The PDK used here is IHP SG13G2 with a modified .lib file: the timing, capacitance and power values were changed, while the .lef, .gds and wire RC files are unchanged. All results below are for the modified .lib, and differ from what the original PDK gives.

**config.mk**
```make
export PLATFORM = ihp-sg13g2
export DESIGN_NAME = ifmap_mc_rx
export DESIGN_NICKNAME = d
export VERILOG_FILES = /design/src/rtl/glb_bus_pkg.sv /design/src/rtl/mc_rx_fifo.sv /design/src/rtl/ifmap_mc_rx.sv
export SDC_FILE = /design/constraint.sdc
export NUM_CORES = 1
export LEC_CHECK = 0
export ABC_AREA = 1
export BUFFER_PORTS_ARGS = -buffer_cell sg13g2_buf_2
export CAP_MARGIN = 20
export CORE_MARGIN = 18
export CORE_UTILIZATION = 50
export CTS_CLUSTER_SIZE = 5
export DETAILED_ROUTE_END_ITERATION = 8
export LIB_FILES = /design/modified/sg13g2_stdcell_typ_1p20V_25C.lib
export PLACE_DENSITY_LB_ADDON = 0.08
export REMOVE_ABC_BUFFERS = 1
export SLEW_MARGIN = 10
export SYNTH_ARGS = -nofsm -noshare
export SYNTH_HDL_FRONTEND = slang
export SYNTH_SLANG_ARGS = --single-unit
```
**constraint.sdc**
```tcl
create_clock -name bus_clk -period 1 [get_ports bus_clk]
set_input_delay 0.2 -clock bus_clk [delete_from_list [all_inputs] [get_ports bus_clk]]
set_output_delay 0.2 -clock bus_clk [all_outputs]
set_load 0.03 [all_outputs]
```
**src/rtl/glb_bus_pkg.sv**
```systemverilog
`default_nettype none
// ============================================================================
//  Module      : glb_bus_pkg
//  Description : Shared definitions for the global ifmap multicast bus:
//                receiver FSM state encoding and the reserved idle tag.
//  Revision    : 1.0 - initial release
// ============================================================================
package glb_bus_pkg;

    // Receiver configuration state
    typedef enum logic [0:0] {
        ST_UNCFG = 1'b0,
        ST_ARMED = 1'b1
    } rx_state_e;

    // Tag value carried by the bus when no receiver is addressed
    localparam int unsigned BUS_IDLE_TAG = 0;

endpackage : glb_bus_pkg
`default_nettype wire

```
**src/rtl/mc_rx_fifo.sv**
```systemverilog
`default_nettype none
// ============================================================================
//  Module      : mc_rx_fifo
//  Description : Synchronous receive FIFO for the multicast receiver.
//                Pointers carry one extra wrap bit so full/empty are
//                distinguished without a separate occupancy counter.
//                Push while full and pop while empty are ignored.
//  Revision    : 1.0 - initial release
// ============================================================================
module mc_rx_fifo #(
    parameter int DATA_WIDTH = 16,
    parameter int FIFO_DEPTH = 4
) (
    input  logic                  bus_clk,
    input  logic                  rstn,
    input  logic                  push_i,
    input  logic [DATA_WIDTH-1:0] wdata_i,
    input  logic                  pop_i,
    output logic [DATA_WIDTH-1:0] rdata_o,
    output logic                  full_o,
    output logic                  empty_o
);

    localparam int ADDR_W = (FIFO_DEPTH > 1) ? $clog2(FIFO_DEPTH) : 1;
    localparam int PTR_W  = ADDR_W + 1;

    logic [PTR_W-1:0]      wr_ptr_q;
    logic [PTR_W-1:0]      rd_ptr_q;
    logic [DATA_WIDTH-1:0] mem_q [FIFO_DEPTH];

    logic do_push;
    logic do_pop;

    assign do_push = push_i && !full_o;
    assign do_pop  = pop_i  && !empty_o;

    assign empty_o = (wr_ptr_q == rd_ptr_q);
    assign full_o  = (wr_ptr_q[PTR_W-1] != rd_ptr_q[PTR_W-1]) &&
                     (wr_ptr_q[ADDR_W-1:0] == rd_ptr_q[ADDR_W-1:0]);
    assign rdata_o = mem_q[rd_ptr_q[ADDR_W-1:0]];

    // Pointer advance; reset empties the FIFO regardless of stored data
    always_ff @(posedge bus_clk or negedge rstn) begin
        if (!rstn) begin
            wr_ptr_q <= '0;
            rd_ptr_q <= '0;
        end else begin
            if (do_push) wr_ptr_q <= wr_ptr_q + PTR_W'(1);
            if (do_pop)  rd_ptr_q <= rd_ptr_q + PTR_W'(1);
        end
    end

    // Storage array, no reset needed since empty hides stale entries
    always_ff @(posedge bus_clk) begin
        if (do_push) mem_q[wr_ptr_q[ADDR_W-1:0]] <= wdata_i;
    end

endmodule : mc_rx_fifo
`default_nettype wire

```
**src/rtl/ifmap_mc_rx.sv**
```systemverilog
`default_nettype none
// ============================================================================
//  Module      : ifmap_mc_rx
//  Description : Ifmap multicast receiver. Captures bus beats whose X_ID tag
//                equals the locally configured tag into a small FIFO feeding
//                the PE stream; all other beats are acknowledged and dropped.
//                Optional macro MC_RX_STALL_CNT_EN adds a saturating counter
//                of cycles in which a matching beat was back-pressured.
//  Revision    : 1.0 - initial release
// ============================================================================
module ifmap_mc_rx
    import glb_bus_pkg::*;
#(
    parameter int DATA_WIDTH = 16,
    parameter int ID_WIDTH   = 4,
    parameter int FIFO_DEPTH = 4
) (
    input  logic                  bus_clk,
    input  logic                  rstn,
    input  logic                  cfg_we,
    input  logic [ID_WIDTH-1:0]   cfg_id,
    input  logic                  bus_valid,
    input  logic [ID_WIDTH-1:0]   bus_x_id,
    input  logic [DATA_WIDTH-1:0] bus_data,
    output logic                  bus_ready,
    output logic                  pe_valid,
    output logic [DATA_WIDTH-1:0] pe_data,
    input  logic                  pe_ready,
`ifdef MC_RX_STALL_CNT_EN
    output logic [15:0]           stall_cnt,
`endif
    output logic                  armed
);

    localparam logic [ID_WIDTH-1:0] IDLE_TAG = ID_WIDTH'(BUS_IDLE_TAG);

    rx_state_e           state_q;
    logic [ID_WIDTH-1:0] own_tag_q;
    logic                armed_q;

    logic match;
    logic fifo_full;
    logic fifo_empty;

    // A beat coinciding with cfg_we is judged against the tag still in own_tag_q
    assign match     = (state_q == ST_ARMED) && bus_valid &&
                       (bus_x_id == own_tag_q) && (bus_x_id != IDLE_TAG);
    assign bus_ready = !(match && fifo_full);
    assign pe_valid  = !fifo_empty;
    assign armed     = armed_q;

    // Configuration FSM: a zero tag disarms, any other tag arms or re-tags
    always_ff @(posedge bus_clk or negedge rstn) begin
        if (!rstn) begin
            state_q   <= ST_UNCFG;
            own_tag_q <= '0;
            armed_q   <= 1'b0;
        end else if (cfg_we) begin
            own_tag_q <= cfg_id;
            if (cfg_id == IDLE_TAG) begin
                state_q <= ST_UNCFG;
                armed_q <= 1'b0;
            end else begin
                state_q <= ST_ARMED;
                armed_q <= 1'b1;
            end
        end
    end

    mc_rx_fifo #(
        .DATA_WIDTH (DATA_WIDTH),
        .FIFO_DEPTH (FIFO_DEPTH)
    ) u_fifo (
        .bus_clk (bus_clk),
        .rstn    (rstn),
        .push_i  (match && bus_ready),
        .wdata_i (bus_data),
        .pop_i   (pe_valid && pe_ready),
        .rdata_o (pe_data),
        .full_o  (fifo_full),
        .empty_o (fifo_empty)
    );

`ifdef MC_RX_STALL_CNT_EN
    logic [15:0] stall_cnt_q;
    logic [15:0] stall_cnt_d;

    // Reconfiguration restarts the count; otherwise count back-pressured beats
    always_comb begin
        stall_cnt_d = stall_cnt_q;
        if (cfg_we) begin
            stall_cnt_d = '0;
        end else if (match && !bus_ready && (stall_cnt_q != 16'hFFFF)) begin
            stall_cnt_d = stall_cnt_q + 16'd1;
        end
    end

    // Stall counter register
    always_ff @(posedge bus_clk or negedge rstn) begin
        if (!rstn) stall_cnt_q <= '0;
        else       stall_cnt_q <= stall_cnt_d;
    end

    assign stall_cnt = stall_cnt_q;
`endif

endmodule : ifmap_mc_rx
`default_nettype wire

```
**ihp-sg13g2_excerpts/config.mk**
```make
# Some lines of ihp-sg13g2/config.mk
# The design's config.mk overrides what is set with ?=.
export DONT_USE_CELLS += \
sg13g2_lgcp_1 \
sg13g2_sighold \
sg13g2_slgcp_1 \
sg13g2_dfrbp_2
export MIN_ROUTING_LAYER    ?= Metal2
export MAX_ROUTING_LAYER    ?= Metal5
```
**ihp-sg13g2_excerpts/tech.lef**
```lef
# Some lines of ihp-sg13g2/lef/sg13g2_tech.lef
LAYER Metal2
  TYPE ROUTING ;
  DIRECTION VERTICAL ;
  PITCH 0.48 ;
  WIDTH 0.20 ;
END Metal2
LAYER Metal3
  TYPE ROUTING ;
  DIRECTION HORIZONTAL ;
  PITCH 0.42 ;
  WIDTH 0.20 ;
END Metal3
LAYER Metal4
  TYPE ROUTING ;
  DIRECTION VERTICAL ;
  PITCH 0.48 ;
  WIDTH 0.20 ;
END Metal4
LAYER Metal5
  TYPE ROUTING ;
  DIRECTION HORIZONTAL ;
  PITCH 0.42 ;
  WIDTH 0.20 ;
END Metal5
# Some lines of ihp-sg13g2/lef/sg13g2_stdcell.lef
SITE CoreSite
  CLASS CORE ;
  SIZE 0.48 BY 3.78 ;
END CoreSite
```
**ihp-sg13g2_excerpts/setRC.tcl**
```tcl
# Some lines of ihp-sg13g2/setRC.tcl
# kohm/um and pF/um, for estimates until the routed wires are extracted.
set_layer_rc -layer Metal2 -resistance 2.53519E-03 -capacitance 1.69121E-04
set_layer_rc -layer Metal3 -resistance 1.54329E-03 -capacitance 1.82832E-04
set_layer_rc -layer Metal4 -resistance 6.31424E-04 -capacitance 1.66454E-04
set_layer_rc -layer Metal5 -resistance 6.84051E-04 -capacitance 8.57431E-05
set_wire_rc -signal -resistance 2.07259E-03 -capacitance 1.73072E-04
set_wire_rc -clock -resistance 2.48603E-03 -capacitance 1.44812E-04
```
**ihp-sg13g2_excerpts/modified/cells.lib**
```liberty
/* Modified .lib (not the original IHP SG13G2 values) */
/* Excerpt of the modified library that the flow read. Cells: for some kinds of gate, the type with
   the most total area after synthesis of run 1. Some cells of the worst setup path after synthesis
   of run 1 are included. Delay tables are given for some arcs of that path, cut to the rows and
   columns near its slews and loads. Further tables are examples, with their first few index points
   only. Everything else is left out. */
/* /design/modified/sg13g2_stdcell_typ_1p20V_25C.lib (modified) */
library (sg13g2_stdcell_typ_1p20V_25C) {
  delay_model : table_lookup;
  capacitive_load_unit (1,pf);
  leakage_power_unit : "1pW";
  time_unit : "1ns";
  voltage_unit : "1V";
  input_threshold_pct_fall : 50;
  input_threshold_pct_rise : 50;
  nom_voltage : 1.2;
  output_threshold_pct_fall : 50;
  output_threshold_pct_rise : 50;
  slew_lower_threshold_pct_fall : 20;
  slew_lower_threshold_pct_rise : 20;
  slew_upper_threshold_pct_fall : 80;
  slew_upper_threshold_pct_rise : 80;
  power_lut_template (POWER_7x7ds1) {
    variable_1 : input_transition_time;
    variable_2 : total_output_net_capacitance;
  }
  lu_table_template (TIMING_DELAY_7x7ds1) {
    variable_1 : input_net_transition;
    variable_2 : total_output_net_capacitance;
  }
  power_lut_template (passive_POWER_7x1ds1) {
    variable_1 : input_transition_time;
  }
  cell (sg13g2_a22oi_1) {
    area : 10.8486;
    cell_leakage_power : 184.69;
    pin (Y) {
      direction : "output";
      function : "!((A1*A2)+(B1*B2))";
      timing () {
        related_pin : "A1";
        timing_sense : negative_unate;
        timing_type : combinational;
        cell_rise (TIMING_DELAY_7x7ds1) {
          index_1 ("0.0186, 0.0966");
          index_2 ("0.001, 0.0234, 0.039");
          values ( \
            "0.0356897, 0.122463, 0.181989", \
            "0.0541385, 0.144445, 0.204217" \
          );
        }
      }
    }
    pin (A1) {
      direction : "input";
      capacitance : 0.00273118;
    }
    pin (A2) {
      direction : "input";
      capacitance : 0.00272421;
    }
    pin (B1) {
      direction : "input";
      capacitance : 0.00267333;
    }
    pin (B2) {
      direction : "input";
      capacitance : 0.00265354;
    }
  }
  cell (sg13g2_buf_2) {
    area : 9.072;
    pin (X) {
      direction : "output";
      function : "A";
      timing () {
        related_pin : "A";
        timing_sense : positive_unate;
        timing_type : combinational;
        cell_rise (TIMING_DELAY_7x7ds1) {
          index_1 ("0.0186, 0.0966");
          index_2 ("0.001, 0.0468, 0.078");
          values ( \
            "0.0426119, 0.0959135, 0.129175", \
            "0.0710664, 0.125189, 0.158414" \
          );
        }
      }
    }
    pin (A) {
      direction : "input";
      capacitance : 0.00267165;
    }
  }
  cell (sg13g2_buf_8) {
    area : 23.5872;
    cell_leakage_power : 706.544;
    pin (X) {
      direction : "output";
      function : "A";
    }
    pin (A) {
      direction : "input";
      capacitance : 0.0087371;
    }
  }
  cell (sg13g2_dfrbpq_1) {
    area : 48.9888;
    cell_leakage_power : 428.833;
    pin (Q) {
      direction : "output";
      function : "IQ";
      timing () {
        related_pin : "CLK";
        timing_sense : non_unate;
        timing_type : rising_edge;
        cell_rise (TIMING_DELAY_7x7ds1) {
          index_1 ("0.0186, 0.0966");
          index_2 ("0.001, 0.0234, 0.039");
          values ( \
            "0.14537, 0.206047, 0.246331", \
            "0.180311, 0.241523, 0.281915" \
          );
        }
      }
    }
    pin (CLK) {
      direction : "input";
      capacitance : 0.00249271;
      internal_power () {
        rise_power (passive_POWER_7x1ds1) {
          index_1 ("0.0186, 0.0966, 0.174");
          values ( \
            "0.0206575, 0.0199351, 0.0199845" \
          );
        }
      }
    }
    pin (D) {
      direction : "input";
      capacitance : 0.00127766;
    }
    pin (RESET_B) {
      direction : "input";
      capacitance : 0.00457799;
    }
    ff (IQ,IQN) {
      clear : "RESET_B'";
      clocked_on : "CLK";
      next_state : "D";
    }
  }
  cell (sg13g2_inv_1) {
    area : 5.4432;
    cell_leakage_power : 70.5636;
    pin (Y) {
      direction : "output";
      function : "!(A)";
      timing () {
        related_pin : "A";
        timing_sense : negative_unate;
        timing_type : combinational;
        cell_rise (TIMING_DELAY_7x7ds1) {
          index_1 ("0.0186, 0.0966, 0.174");
          index_2 ("0.001, 0.0234, 0.039");
          values ( \
            "0.0172743, 0.0713134, 0.107635", \
            "0.0334601, 0.106998, 0.144767", \
            "0.0415458, 0.135265, 0.177439" \
          );
        }
      }
    }
    pin (A) {
      direction : "input";
      capacitance : 0.00306817;
    }
  }
  cell (sg13g2_nand2_1) {
    area : 7.2576;
    cell_leakage_power : 63.3716;
    pin (Y) {
      direction : "output";
      function : "!(A*B)";
      timing () {
        related_pin : "B";
        timing_sense : negative_unate;
        timing_type : combinational;
        cell_fall (TIMING_DELAY_7x7ds1) {
          index_1 ("0.0186, 0.0966, 0.174");
          index_2 ("0.001, 0.0234, 0.039");
          values ( \
            "0.0206859, 0.0756233, 0.113197", \
            "0.0352197, 0.0973854, 0.135422", \
            "0.043643, 0.115852, 0.155761" \
          );
        }
      }
      internal_power () {
        related_pin : "B";
        rise_power (POWER_7x7ds1) {
          index_1 ("0.0186, 0.0966, 0.174");
          index_2 ("0.001, 0.0234, 0.039");
          values ( \
            "0.00387466, 0.00416772, 0.0041187", \
            "0.00357164, 0.00389733, 0.00390765", \
            "0.00380273, 0.00377483, 0.00384854" \
          );
        }
      }
    }
    pin (A) {
      direction : "input";
      capacitance : 0.00334768;
    }
    pin (B) {
      direction : "input";
      capacitance : 0.00345462;
    }
  }
  cell (sg13g2_nand2b_1) {
    area : 9.072;
    pin (Y) {
      direction : "output";
      function : "!(!A_N*B)";
      timing () {
        related_pin : "A_N";
        timing_sense : positive_unate;
        timing_type : combinational;
        cell_fall (TIMING_DELAY_7x7ds1) {
          index_1 ("0.0186, 0.0966");
          index_2 ("0.001, 0.0234, 0.039");
          values ( \
            "0.0369637, 0.0936247, 0.131431", \
            "0.0559663, 0.112977, 0.150875" \
          );
        }
      }
      timing () {
        related_pin : "B";
        timing_sense : negative_unate;
        timing_type : combinational;
        cell_fall (TIMING_DELAY_7x7ds1) {
          index_1 ("0.0186, 0.0966");
          index_2 ("0.001, 0.0234, 0.039");
          values ( \
            "0.0223347, 0.0781785, 0.115913", \
            "0.0360898, 0.0990999, 0.13738" \
          );
        }
      }
    }
    pin (A_N) {
      direction : "input";
      capacitance : 0.00260093;
    }
    pin (B) {
      direction : "input";
      capacitance : 0.00350943;
    }
  }
  cell (sg13g2_nor2_1) {
    area : 7.2576;
    cell_leakage_power : 58.0465;
    pin (Y) {
      direction : "output";
      function : "!(A+B)";
    }
    pin (A) {
      direction : "input";
      capacitance : 0.00237173;
    }
    pin (B) {
      direction : "input";
      capacitance : 0.00227687;
    }
  }
  cell (sg13g2_nor2_2) {
    area : 10.8864;
    pin (Y) {
      direction : "output";
      function : "!(A+B)";
      timing () {
        related_pin : "B";
        timing_sense : negative_unate;
        timing_type : combinational;
        cell_rise (TIMING_DELAY_7x7ds1) {
          index_1 ("0.0186, 0.0966");
          index_2 ("0.001, 0.0234");
          values ( \
            "0.0223638, 0.0715084", \
            "0.0371411, 0.0959342" \
          );
        }
      }
    }
    pin (A) {
      direction : "input";
      capacitance : 0.00452659;
    }
    pin (B) {
      direction : "input";
      capacitance : 0.00437137;
    }
  }
  cell (sg13g2_o21ai_1) {
    area : 9.072;
    cell_leakage_power : 167.165;
    pin (Y) {
      direction : "output";
      function : "!((A1+A2)*B1)";
      timing () {
        related_pin : "A1";
        timing_sense : negative_unate;
        timing_type : combinational;
        cell_rise (TIMING_DELAY_7x7ds1) {
          index_1 ("0.0186, 0.0966");
          index_2 ("0.001, 0.0234");
          values ( \
            "0.035426, 0.118522", \
            "0.0505346, 0.135697" \
          );
        }
      }
      internal_power () {
        related_pin : "B1";
        rise_power (POWER_7x7ds1) {
          index_1 ("0.0186, 0.0966");
          index_2 ("0.001, 0.0234, 0.039");
          values ( \
            "0.00200232, 0.00260952, 0.00260051", \
            "0.00182099, 0.00233046, 0.00237654" \
          );
        }
      }
    }
    pin (A1) {
      direction : "input";
      capacitance : 0.00310183;
    }
    pin (A2) {
      direction : "input";
      capacitance : 0.00307335;
    }
    pin (B1) {
      direction : "input";
      capacitance : 0.00295286;
    }
  }
  cell (sg13g2_tiehi) {
    area : 7.2576;
    cell_leakage_power : 43.5496;
    pin (L_HI) {
      direction : "output";
      function : "1";
    }
  }
  cell (sg13g2_xnor2_1) {
    area : 14.5152;
    cell_leakage_power : 222.034;
    pin (Y) {
      direction : "output";
      function : "!(A^B)";
      timing () {
        related_pin : "A";
        timing_sense : non_unate;
        timing_type : combinational;
        cell_rise (TIMING_DELAY_7x7ds1) {
          index_1 ("0.0186, 0.0966");
          index_2 ("0.001, 0.0234");
          values ( \
            "0.0451488, 0.154724", \
            "0.0680084, 0.181424" \
          );
        }
      }
    }
    pin (A) {
      direction : "input";
      capacitance : 0.00545314;
    }
    pin (B) {
      direction : "input";
      capacitance : 0.00493566;
    }
  }
}
```
# results with the modified .lib
# Cells and area after synthesis of run 1, for the excerpt's cell types
# cell count area_um2
set synth_cells_by_type {}
lappend synth_cells_by_type {dfrbpq_1 75 3674.2}
lappend synth_cells_by_type {nand2_1 173 1255.6}
lappend synth_cells_by_type {o21ai_1 40 362.9}
lappend synth_cells_by_type {nor2_1 25 181.4}
lappend synth_cells_by_type {a22oi_1 16 173.6}
lappend synth_cells_by_type {buf_8 6 141.5}
lappend synth_cells_by_type {buf_2 11 99.8}
lappend synth_cells_by_type {inv_1 14 76.2}
lappend synth_cells_by_type {xnor2_1 4 58.1}
lappend synth_cells_by_type {nor2_2 2 21.8}
lappend synth_cells_by_type {nand2b_1 2 18.1}
lappend synth_cells_by_type {tiehi 1 7.3}
lappend synth_cells_by_type {{other types (9)} 100 1050.5}
lappend synth_cells_by_type {{all cells} 469 7120.9}

# Worst setup path after synthesis of run 1, arc by arc
# No wires, ideal clock.
dict set report synth_path_start {
  path_kind {flip-flop to output port}
  launch_clk_at_ns 0.0000
}
# cell pins edges input_transition_ns output_load_pF arc_delay_ns out_arrival_ns
set synth_arcs {}
lappend synth_arcs {dfrbpq_1 {CLK to Q} {rise to rise} 0.0000 0.0370 0.2326 0.2326}
lappend synth_arcs {nand2_1 {A to Y} {rise to fall} 0.1465 0.0050 0.0496 0.2823}
lappend synth_arcs {nand2b_1 {A_N to Y} {fall to fall} 0.0372 0.0022 0.0446 0.3269}
lappend synth_arcs {nor2_1 {B to Y} {fall to rise} 0.0175 0.0036 0.0363 0.3632}
lappend synth_arcs {nand2_1 {B to Y} {rise to fall} 0.0345 0.0043 0.0319 0.3950}
lappend synth_arcs {nor2_2 {B to Y} {fall to rise} 0.0231 0.0170 0.0588 0.4538}
lappend synth_arcs {buf_2 {A to X} {rise to rise} 0.0632 0.0340 0.0976 0.5514}
lappend synth_arcs {nand2b_1 {B to Y} {rise to fall} 0.0607 0.0300 0.1056 0.6570}
dict set report synth_path_end {
  t_arrival_ns 0.6570
  required_ns 0.8000
  setup_slack_ns 0.1430
}

# results with the modified .lib
==> impl_metrics.json, run 1 <==
{
  "p_leak_nw": 293,
  "cts_htree_levels": 4,
  "critical_path_required_ns": 0.80,
  "num_vias": 3612,
  "crit_chain": "buf_2, inv_4, nand2_1, nand2_1, nand3_1, nand2b_2, buf_8",
  "clk_latency_ns": 0.24,
  "dp_hpwl_mm": 11.4,
  "wl_metal4_um": 674,
  "drv_fanout": 1,
  "grt_pass1_wl_mm": 23.8,
  "finalCritPeriodShare": 1.03,
  "drv_slew": 0,
  "dr_wl_metal3_mm": 6.55,
  "wl_metal2_mm": 7.84,
  "io_pins": 48,
  "grt_usage": 0.0884,
  "cts.sinks": 75,
  "ys_warn_count": 1,
  "fin_nets": 665,
  "critPathMostFrequentCell": "nand2_1",
  "cp_top_family": "simple AND/OR/NAND/NOR gates",
  "cts_buffers": 17,
  "arrival_ns": 0.83,
  "end_kind": "output port",
  "highest_layer": "Metal5",
  "path_clk_slew_ns": 0.02,
  "viasPerCell": 5.65,
  "first_global_vias": 3753,
  "synth_ff_type": "dfrbpq_1",
  "drive_gt1_frac": 0.186,
  "drt_iter0_drc": 255,
  "coreArea_mm2": 0.0139,
  "path_buf_inv": 3,
  "max_slew_margin": 0.924,
  "status": "complete, but fails checks",
  "fp-row-count": 31,
  "synth_top_area_frac": 0.516,
  "path_class": "flip-flop to output port",
  "setup_tns_ns": -0.152,
  "root_buffer": "buf_4",
  "wl_mm": 15.1,
  "die_x_um": 155,
  "gp_congestion": 0.519,
  "period_needed_ns": 1.03,
  "cts_buffer_depth": 2,
  "yosysSeqAreaShare": 0.516,
  "io_buffer_count": 47,
  "ys_top_cells_by_area": "dfrbpq_1, nand2_1, nand4_1",
  "finalHoldViolCount": 0,
  "synth_common_cells": "nand2_1, dfrbpq_1, nand4_1, o21ai_1, nor2_1",
  "grt_start_max_net_pins": 17,
  "start_kind": "flip-flop",
  "fmax_ghz": 0.970,
  "tightest_slew_ns": 0.190,
  "max_cap_viol_count": 0,
  "wire_per_inst_um": 23.7,
  "antenna_found_initial": 0,
  "synth_cells": 469,
  "violations": "fanout limit, setup timing",
  "ir_drop_v": 0.0471,
  "tritoncts": "done",
  "finalCoreUtilization": 0.630,
  "synth.distinct_cells": 21,
  "ant_nets": 0,
  "p_per_area_mw_per_mm2": 1860,
  "synth_top_area_cell": "dfrbpq_1",
  "diodes": 0,
  "cpPeakStageDelay_ns": 0.20,
  "die_h_um": 155,
  "clock-skew-final_ns": 0.00490,
  "drcViolationCount": 0,
  "ys_ff_latch": 75,
  "start_util": 0.511,
  "synth_most_common_cell": "nand2_1",
  "slowest_stage": "dfrbpq_2",
  "hp-class": "input port to flip-flop",
  "avgSynthCellArea_um2": 15.2,
  "grt_setup_unrepaired": "true",
  "path_max_fanout": 6,
  "fin_ws_ns": -0.0309,
  "dp_slack_ns": -0.00980,
  "finalSetupViolations": 14,
  "grt_remaining_overflow": 0,
  "nWellTaps": 0,
  "dr.pass1.iters": 4,
  "syn_area_mm2": 0.00712,
  "syn2layout_area_growth_pct": 23.4,
  "power_mw": 16.4,
  "die-area_mm2": 0.0241
}
routing by layer:
layer | GRT usage | vias to the layer above
Metal4 | 0.00381 | 4
Metal3 | 0.139 | 91
Metal2 | 0.220 | 1592
Metal5 | 0 | -
Metal1 | - | 1925
through the flow:
stage          std cells  cell area, um2  hold slack (ns)
5_1_grt              639            8790           0.0472
2_1_floorplan        495            7140            0.222
3_3_place_gp         607            8070            0.230
4_1_cts              635            8670           0.0504
3_5_place_dp         607            8070            0.231
6_report             639            8790           0.0613
kinds of logic (layout without fill, tap and decap cells):
logic type,after synthesis,in the layout,share of synthesized area
and+or+nand+nor,276,276,0.320
buffers and inverters,55,162,0.0772
DFF,75,75,0.516
other,1,64,0.00102
AOI/OAI and AO/OA,58,58,0.0779
xor gates and xnor gates,4,4,0.00815
final timing paths:
path / start / to / slack (ns) / depth (start not counted)
setup / recovery: u_fifo.rd_ptr_q[0]$_DFFE_PN0P_ / bus_ready / -0.03 / 7
hold / removal: cfg_we / own_tag_q[3]$_DFFE_PN0P_ / 0.06 / 2
setup reg to reg: u_fifo.rd_ptr_q[0]$_DFFE_PN0P_ / u_fifo.mem_q[1][2]$_DFFE_PP_ / 0.06 / 10
hold reg to reg: u_fifo.mem_q[1][0]$_DFFE_PP_ / u_fifo.mem_q[1][0]$_DFFE_PP_ / 0.24 / 2
max in group asynchronous: rstn / u_fifo.rd_ptr_q[2]$_DFFE_PN0P_ / 0.69 / 2
min in group asynchronous: rstn / own_tag_q[3]$_DFFE_PN0P_ / 0.14 / 1
where the power goes:
part	switching, mW	internal [mW]	total, mW
Sequential	0.319	9.59	9.91
Combinational	2.02	1.88	3.89
Clock	0.777	1.79	2.57
worst reg2reg max path, delay by kind of cell (launching register included):
family                 cells  stage delay [ns]
and+or+nand+nor            5             0.22
buffers and inverters      5             0.41
DFF                        1             0.21
flip-flops by register name, indices dropped and copies added, names as in the netlist:
register	flops
own_tag_q	4
u_fifo.wr_ptr_q	3
u_fifo.mem_q	64
u_fifo.rd_ptr_q	3
armed	1
cell usage in the layout, fill, tap and decap left out, drive strengths merged:
master  count
xnor2       4
inv        18
a21oi       2
a22oi      16
nand3       4
tiehi      64
nand2b      2
nand3b      1
o21ai      40
nor2       27
nor4        1
nand2     173
nand4      68
dfrbpq     75
buf       144
area by class of cell:
type / count / area, um2
Inverter: 18 / 118
Fill cell: 749 / 5160
Multi-Input combinational cell: 338 / 2910
Sequential cell: 75 / 3690
Clock buffer: 22 / 437
Timing Repair Buffer: 122 / 1170
Tie cell: 64 / 464
repair_timing:
item	CTS	global route
pin swaps	3	6
endpoints found under the hold margin	0	0
hold buffers	0	0
setup buffers	6	5
endpoints found under the setup margin	22	79
gates resized for setup	27	28
No activity file was read; power rests on OpenSTA's default activity.
==> run 2, diff against run 1 <==
--- a/config.mk
+++ b/config.mk
@@ -8,8 +8,9 @@
 export ABC_AREA = 1
 export BUFFER_PORTS_ARGS = -buffer_cell sg13g2_buf_2
 export CAP_MARGIN = 20
+export CORE_ASPECT_RATIO = 0.75
 export CORE_MARGIN = 18
-export CORE_UTILIZATION = 50
+export CORE_UTILIZATION = 58
 export CTS_CLUSTER_SIZE = 5
 export DETAILED_ROUTE_END_ITERATION = 8
 export LIB_FILES = /design/modified/sg13g2_stdcell_typ_1p20V_25C.lib
# results with the modified .lib
==> run 2 against run 1 <==
Net effect: the run still ends with fanout limit, setup timing unresolved; flip-flop and latch count stayed put; register-to-register slack hardly changed; power rose by 0.69%; combinational power increased by 3%; design area down 0.21%; count of clock-buffer cells in the layout unchanged; critical path depth shrank 1; sequential power about the same; critical path type unchanged.
==> impl_metrics.json, run 2 (synthesized netlist as in run 1, its figures left out) <==
{
  "tritoncts": "done",
  "cts_buffers": 17,
  "path_class": "flip-flop to output port",
  "layout_common_cells": "nand2_1, dfrbpq_1, nand4_1",
  "grt_remaining_overflow": 0,
  "cpPeakStageDelay_ns": 0.20,
  "clock-skew-final_ns": 0.00407,
  "gp_congestion": 0.475,
  "hp-class": "input port to flip-flop",
  "wl_metal4_um": 390,
  "dr_wl_metal3_mm": 6.60,
  "drt_iter0_drc": 254,
  "coreArea_mm2": 0.0121,
  "r2r_start": "u_fifo.rd_ptr_q[0]$_DFFE_PN0P_",
  "setup_tns_ns": -0.378,
  "largest_register_ffs": 64,
  "start_util": 0.590,
  "grt_usage": 0.0972,
  "worstHoldPathCells": 3,
  "nWellTaps": 0,
  "antenna_found_initial": 0,
  "max_slew_margin": 0.930,
  "io_buffer_count": 47,
  "dr.pass1.iters": 4,
  "grt_pass1_wl_mm": 23.9,
  "fin_nets": 657,
  "finalNonFillerCells": 631,
  "crit_chain": "buf_8, nor2_2, buf_2, a22oi_1, o21ai_1, buf_4",
  "path_max_fanout": 5,
  "postCtsHoldBufs": 0,
  "num_vias": 3727,
  "io_pins": 48,
  "violations": "fanout limit, setup timing",
  "cts_htree_levels": 4,
  "p_per_area_mw_per_mm2": 1880,
  "wl_metal2_mm": 7.90,
  "wl_mm": 14.9,
  "finalHoldViolCount": 0,
  "end_kind": "output port",
  "tightest_slew_ns": 0.175,
  "finalSetupViolations": 16,
  "layout_commonest_cell": "nand2_1",
  "r2r_setup_slack_ns": 0.05,
  "path_clk_slew_ns": 0.02,
  "cts.sinks": 75,
  "power_mw": 16.5,
  "die_x_um": 164,
  "max_cap_viol_count": 0,
  "diodes": 0,
  "die_h_um": 132,
  "status": "complete, but fails checks",
  "die-area_mm2": 0.0216,
  "finalCritPeriodShare": 1.04,
  "hold-path-endpoint": "own_tag_q[3]$_DFFE_PN0P_",
  "start_kind": "flip-flop",
  "min_from": "cfg_id[3]",
  "drive_gt1_frac": 0.193,
  "worstRegToRegCells": 11,
  "syn2layout_area_growth_pct": 23.1,
  "clk_latency_ns": 0.25,
  "p_leak_nw": 205,
  "drv_slew": 0,
  "fp-row-count": 25,
  "ir_drop_v": 0.0287,
  "drcViolationCount": 0,
  "period_needed_ns": 1.04,
  "cts_buffer_depth": 2,
  "drv_fanout": 1,
  "grt_start_max_net_pins": 17,
  "placed_cells": 601,
  "ant_nets": 0,
  "first_global_vias": 3838,
  "arrival_ns": 0.84,
  "grt_setup_unrepaired": "true",
  "root_buffer": "buf_4",
  "fin_ws_ns": -0.0423,
  "dp_hpwl_mm": 11.1,
  "critical_path_required_ns": 0.80,
  "worst_r2r_endpoint": "u_fifo.mem_q[2][3]$_DFFE_PP_",
  "slowest_stage": "dfrbpq_2",
  "wire_per_inst_um": 23.6,
  "viasPerCell": 5.91,
  "fmax_ghz": 0.959
}
## run 2: cell count changes in the layout (fill, tap and decap cells not counted), sizes merged
cell / delta
buf: -8
## run 2: critical path: cells and delay by family (launching register included)
kind,cells,cell delay (ns)
simple gates,1,0.08
compound gates,2,0.07
flops,1,0.20
buf+inv,3,0.24
## run 2: timing repair
item,in CTS,in global routing
pin swaps,5,5
endpoints found under the hold margin,0,0
endpoints found under the setup margin,17,57
resized for setup,24,25
setup buffers,5,3
## run 2: where the power goes
part	internal, mW	switching [mW]	total [mW]
combinational	2.00	2.02	4.02
clock	1.79	0.776	2.57
sequential	9.58	0.321	9.90
## run 2: worst max-delay path by stage
stage | start | endpoint | slack [ns] | cells after the start
global placement | u_fifo.rd_ptr_q[0]$_DFFE_PN0P_ | pe_data[10] | 0.07 | 6
global route | u_fifo.rd_ptr_q[0]$_DFFE_PN0P_ | pe_data[3] | -0.11 | 6
detailed placement | u_fifo.rd_ptr_q[0]$_DFFE_PN0P_ | pe_data[7] | 0.07 | 6
CTS | u_fifo.rd_ptr_q[0]$_DFFE_PN0P_ | pe_data[7] | -0.05 | 6
finish | u_fifo.rd_ptr_q[0]$_DFFE_PN0P_ | pe_data[3] | -0.04 | 6
floorplan | u_fifo.rd_ptr_q[0]$_DFFE_PN0P_ | u_fifo.mem_q[0][0]$_DFFE_PP_ | -0.84 | 7
## run 2: cell type report
cell class / count / area [um2]
inverter: 18 / 122
clock buffer: 22 / 437
tie: 64 / 464
fill: 605 / 3300
sequential: 75 / 3680
multi-input combinational: 338 / 2900
timing repair buffer: 114 / 1160
## run 2: layer usage
layer / global-route usage / vias up / part of all wire
Metal1: - / 1914 / -
Metal5: 0 / - / 0
Metal3: 0.157 / 83 / 0.44
Metal4: 0 / 0 / 0.026
Metal2: 0.240 / 1730 / 0.53
## run 2: through the flow
step,cell area (um2),setup WS [ns],hold slack [ns],util
after CTS,8640,-0.0527,0.0579,0.716
after floorplan,7140,-0.840,0.222,-
after detailed placement,8070,0.0659,0.230,0.669
after global placement,8070,0.0693,0.229,0.669
final,8770,-0.0423,0.0656,0.727
after global routing,8770,-0.105,0.0541,0.727
==> run 3, diff against run 2 <==
--- a/config.mk
+++ b/config.mk
@@ -10,7 +10,7 @@
 export CAP_MARGIN = 20
 export CORE_ASPECT_RATIO = 0.75
 export CORE_MARGIN = 18
-export CORE_UTILIZATION = 58
+export CORE_UTILIZATION = 59
 export CTS_CLUSTER_SIZE = 5
 export DETAILED_ROUTE_END_ITERATION = 8
 export LIB_FILES = /design/modified/sg13g2_stdcell_typ_1p20V_25C.lib
@@ -19,4 +19,5 @@
 export SLEW_MARGIN = 10
 export SYNTH_ARGS = -nofsm -noshare
 export SYNTH_HDL_FRONTEND = slang
+export SYNTH_HIERARCHICAL = 1
 export SYNTH_SLANG_ARGS = --single-unit
# results with the modified .lib
==> run 3 against run 2 <==
Net effect: clock skew up 0.0024 ns; largest power group unchanged; final cell count down 0.63%; count of clock-buffer cells in the layout stayed put; the run still ends with fanout limit, setup timing unresolved; routed wire length grew 2.2%; utilization grew 1.3 points; synthesized area is 6.7% higher; sequential share of layout area decreased by 1.6 points; non-clock buffer count is 4 higher; fmax fell by 0.73%; largest cell class unchanged; critical endpoint is now pe_data[4]; power increased by 13%; first-iteration DRC count up 15%; clock power about the same.
==> impl_metrics.json, run 3 <==
{
  "largest_register_ffs": 64,
  "violations": "fanout limit, setup timing",
  "cts.sinks": 75,
  "avgSynthCellArea_um2": 16.5,
  "final_area_mm2": 0.00912,
  "period_needed_ns": 1.05,
  "synth_cells": 461,
  "synth_comb_area_leader": "simple AND/OR/NAND/NOR gates",
  "syn_area_mm2": 0.00760,
  "start_util": 0.616,
  "fmax_ghz": 0.952,
  "fp-row-count": 25,
  "p_leak_nw": 213,
  "start_kind": "flip-flop",
  "layout_common_cells": "nand2_2, buf_2, nand2_1, dfrbpq_1, nand4_1",
  "max_slew_margin": 0.926,
  "synth_common_cells": "nand2_2, dfrbpq_1, nand2_1, nand4_1, o21ai_1",
  "drt_iter0_drc": 293,
  "synth_most_common_cell": "nand2_2",
  "wl_metal2_mm": 7.89,
  "tritoncts": "done",
  "ys_warn_count": 4,
  "layout_commonest_cell": "nand2_2",
  "clock-skew-final_ns": 0.00645,
  "p_per_area_mw_per_mm2": 2040,
  "critPathMostFrequentCell": "buf_2",
  "synth_top_area_frac": 0.483,
  "dr_wl_metal3_mm": 6.76,
  "max_cap_viol_count": 0,
  "end_kind": "output port",
  "path_max_fanout": 6,
  "synth_compound_area_frac": 0.0720,
  "finalCritPeriodShare": 1.05,
  "cpPeakStageDelay_ns": 0.18,
  "cts_htree_levels": 4,
  "die_h_um": 134,
  "clk_latency_ns": 0.25,
  "fin_ws_ns": -0.0500,
  "grt_usage": 0.0952,
  "finalSetupViolations": 17,
  "io_buffer_count": 47,
  "gp_congestion": 0.467,
  "path_clk_slew_ns": 0.02,
  "syn2layout_area_growth_pct": 20.1,
  "grt_start_max_net_pins": 17,
  "path_class": "flip-flop to output port",
  "path_buf_inv": 4,
  "dp_hpwl_mm": 11.2,
  "wire_per_inst_um": 24.3,
  "synth_top_area_cell": "dfrbpq_1",
  "slowest_stage": "dfrbpq_2",
  "cts_buffer_depth": 2,
  "grt_remaining_overflow": 0,
  "fin_nets": 653,
  "ant_nets": 0,
  "place_area_mm2": 0.00838,
  "power_mw": 18.7,
  "first_global_vias": 3740,
  "coreArea_mm2": 0.0123,
  "synth.area.mux_share": 0.00239,
  "postCtsHoldBufs": 0,
  "synth_ff_type": "dfrbpq_1",
  "yosys.area_share.simple": 0.338,
  "grt_setup_unrepaired": "true",
  "crit_chain": "buf_2, nand2_2, inv_2, buf_4, a22oi_1, o21ai_1, buf_2",
  "finalHoldViolCount": 0,
  "status": "complete, but fails checks",
  "r2r_setup_slack_ns": 0.04,
  "diodes": 0,
  "dp_slack_ns": -0.000920,
  "die_x_um": 167,
  "antenna_found_initial": 0,
  "yosysSeqAreaShare": 0.483,
  "ys_ff_latch": 75,
  "tightest_slew_ns": 0.186,
  "die-area_mm2": 0.0224,
  "nWellTaps": 0,
  "grt_pass1_wl_mm": 23.8,
  "root_buffer": "buf_4",
  "hp-class": "input port to flip-flop",
  "drv_slew": 0,
  "cts_buffers": 17,
  "synth_xor_area_frac": 0.00382,
  "drcViolationCount": 0,
  "ys_top_cells_by_area": "dfrbpq_1, nand2_2, nand4_1",
  "cp_top_family": "buffers and inverters",
  "wl_mm": 15.2,
  "arrival_ns": 0.85,
  "ir_drop_v": 0.0216,
  "hold_ws_ns": 0.0680,
  "critical_path_required_ns": 0.80,
  "synth.distinct_cells": 27,
  "viasPerCell": 5.82,
  "dr.pass1.iters": 5,
  "num_vias": 3647,
  "io_pins": 48,
  "drv_fanout": 1,
  "drive_gt1_frac": 0.367,
  "wl_metal4_um": 573
}
-- run 3: power breakdown --
group	switching, mW	internal, mW
Sequential	0.505	10.5
Clock	0.792	1.80
Combinational	2.52	2.54
Total	3.82	14.8
-- run 3: cells by family (layout without fill, tap and decap cells) --
logic type / count (synthesis) / after routing
and+or+nand+nor: 270 / 270
other: 1 / 64
xor gates and xnor gates: 2 / 2
buffers and inverters: 55 / 158
AOI/OAI and AO/OA: 57 / 57
DFF: 75 / 75
muxes: 1 / 1
-- run 3: worst paths after layout --
check	from	end	depth (start not counted)
setup / recovery	u_fifo/rd_ptr_q[0]$_DFFE_PN0P_	pe_data[4]	7
hold / removal	cfg_id[1]	own_tag_q[1]$_DFFE_PN0P_	3
setup reg to reg	u_fifo/rd_ptr_q[1]$_DFFE_PN0P_	u_fifo/mem_q[3][13]$_DFFE_PP_	12
hold reg to reg	u_fifo/mem_q[3][3]$_DFFE_PP_	u_fifo/mem_q[3][3]$_DFFE_PP_	2
max in group asynchronous	rstn	u_fifo/wr_ptr_q[1]$_DFFE_PN0P_	2
min in group asynchronous	rstn	state_q$_DFFE_PN0P_	1
-- run 3: area by class of cell --
type | count | area (um2)
Clock buffer | 22 | 437
Fill cell | 580 | 3210
Inverter | 18 | 149
Multi-Input combinational cell | 330 | 3180
Sequential cell | 75 | 3690
Tie cell | 64 | 464
Timing Repair Buffer | 118 | 1210
-- run 3: per-stage QoR --
stage	utilization	instances	setup TNS, ns
6_report	0.740	627	-0.650
5_1_grt	0.740	627	-2.13
4_1_cts	0.727	621	-0.678
3_5_place_dp	0.680	594	-0.000920
3_3_place_gp	0.680	594	0
2_1_floorplan	-	487	-107.06
-- run 3: repair_timing --
item	4_1_cts	5_1_grt
resized for setup	37	23
setup buffers	5	8
endpoints found under the setup margin	24	85
pin swaps	2	5
-- run 3: worst register-to-register path: stages (launching register included) --
cell,delay [ns]
dfrbpq_2,0.22
inv_8,0.04
nand2_2,0.02
nand2_2,0.03
nand3_1,0.04
inv_1,0.04
buf_1,0.05
nor3_2,0.08
buf_8,0.09
buf_8,0.06
buf_2,0.08
nand4_1,0.09
nand2_2,0.03
-- run 3: per-layer routing --
layer / up-vias / GRT usage / part of all wire
Metal1: 1890 / - / -
Metal2: 1659 / 0.243 / 0.52
Metal3: 98 / 0.148 / 0.44
Metal4: 0 / 0.00315 / 0.038
Metal5: - / 0 / 0
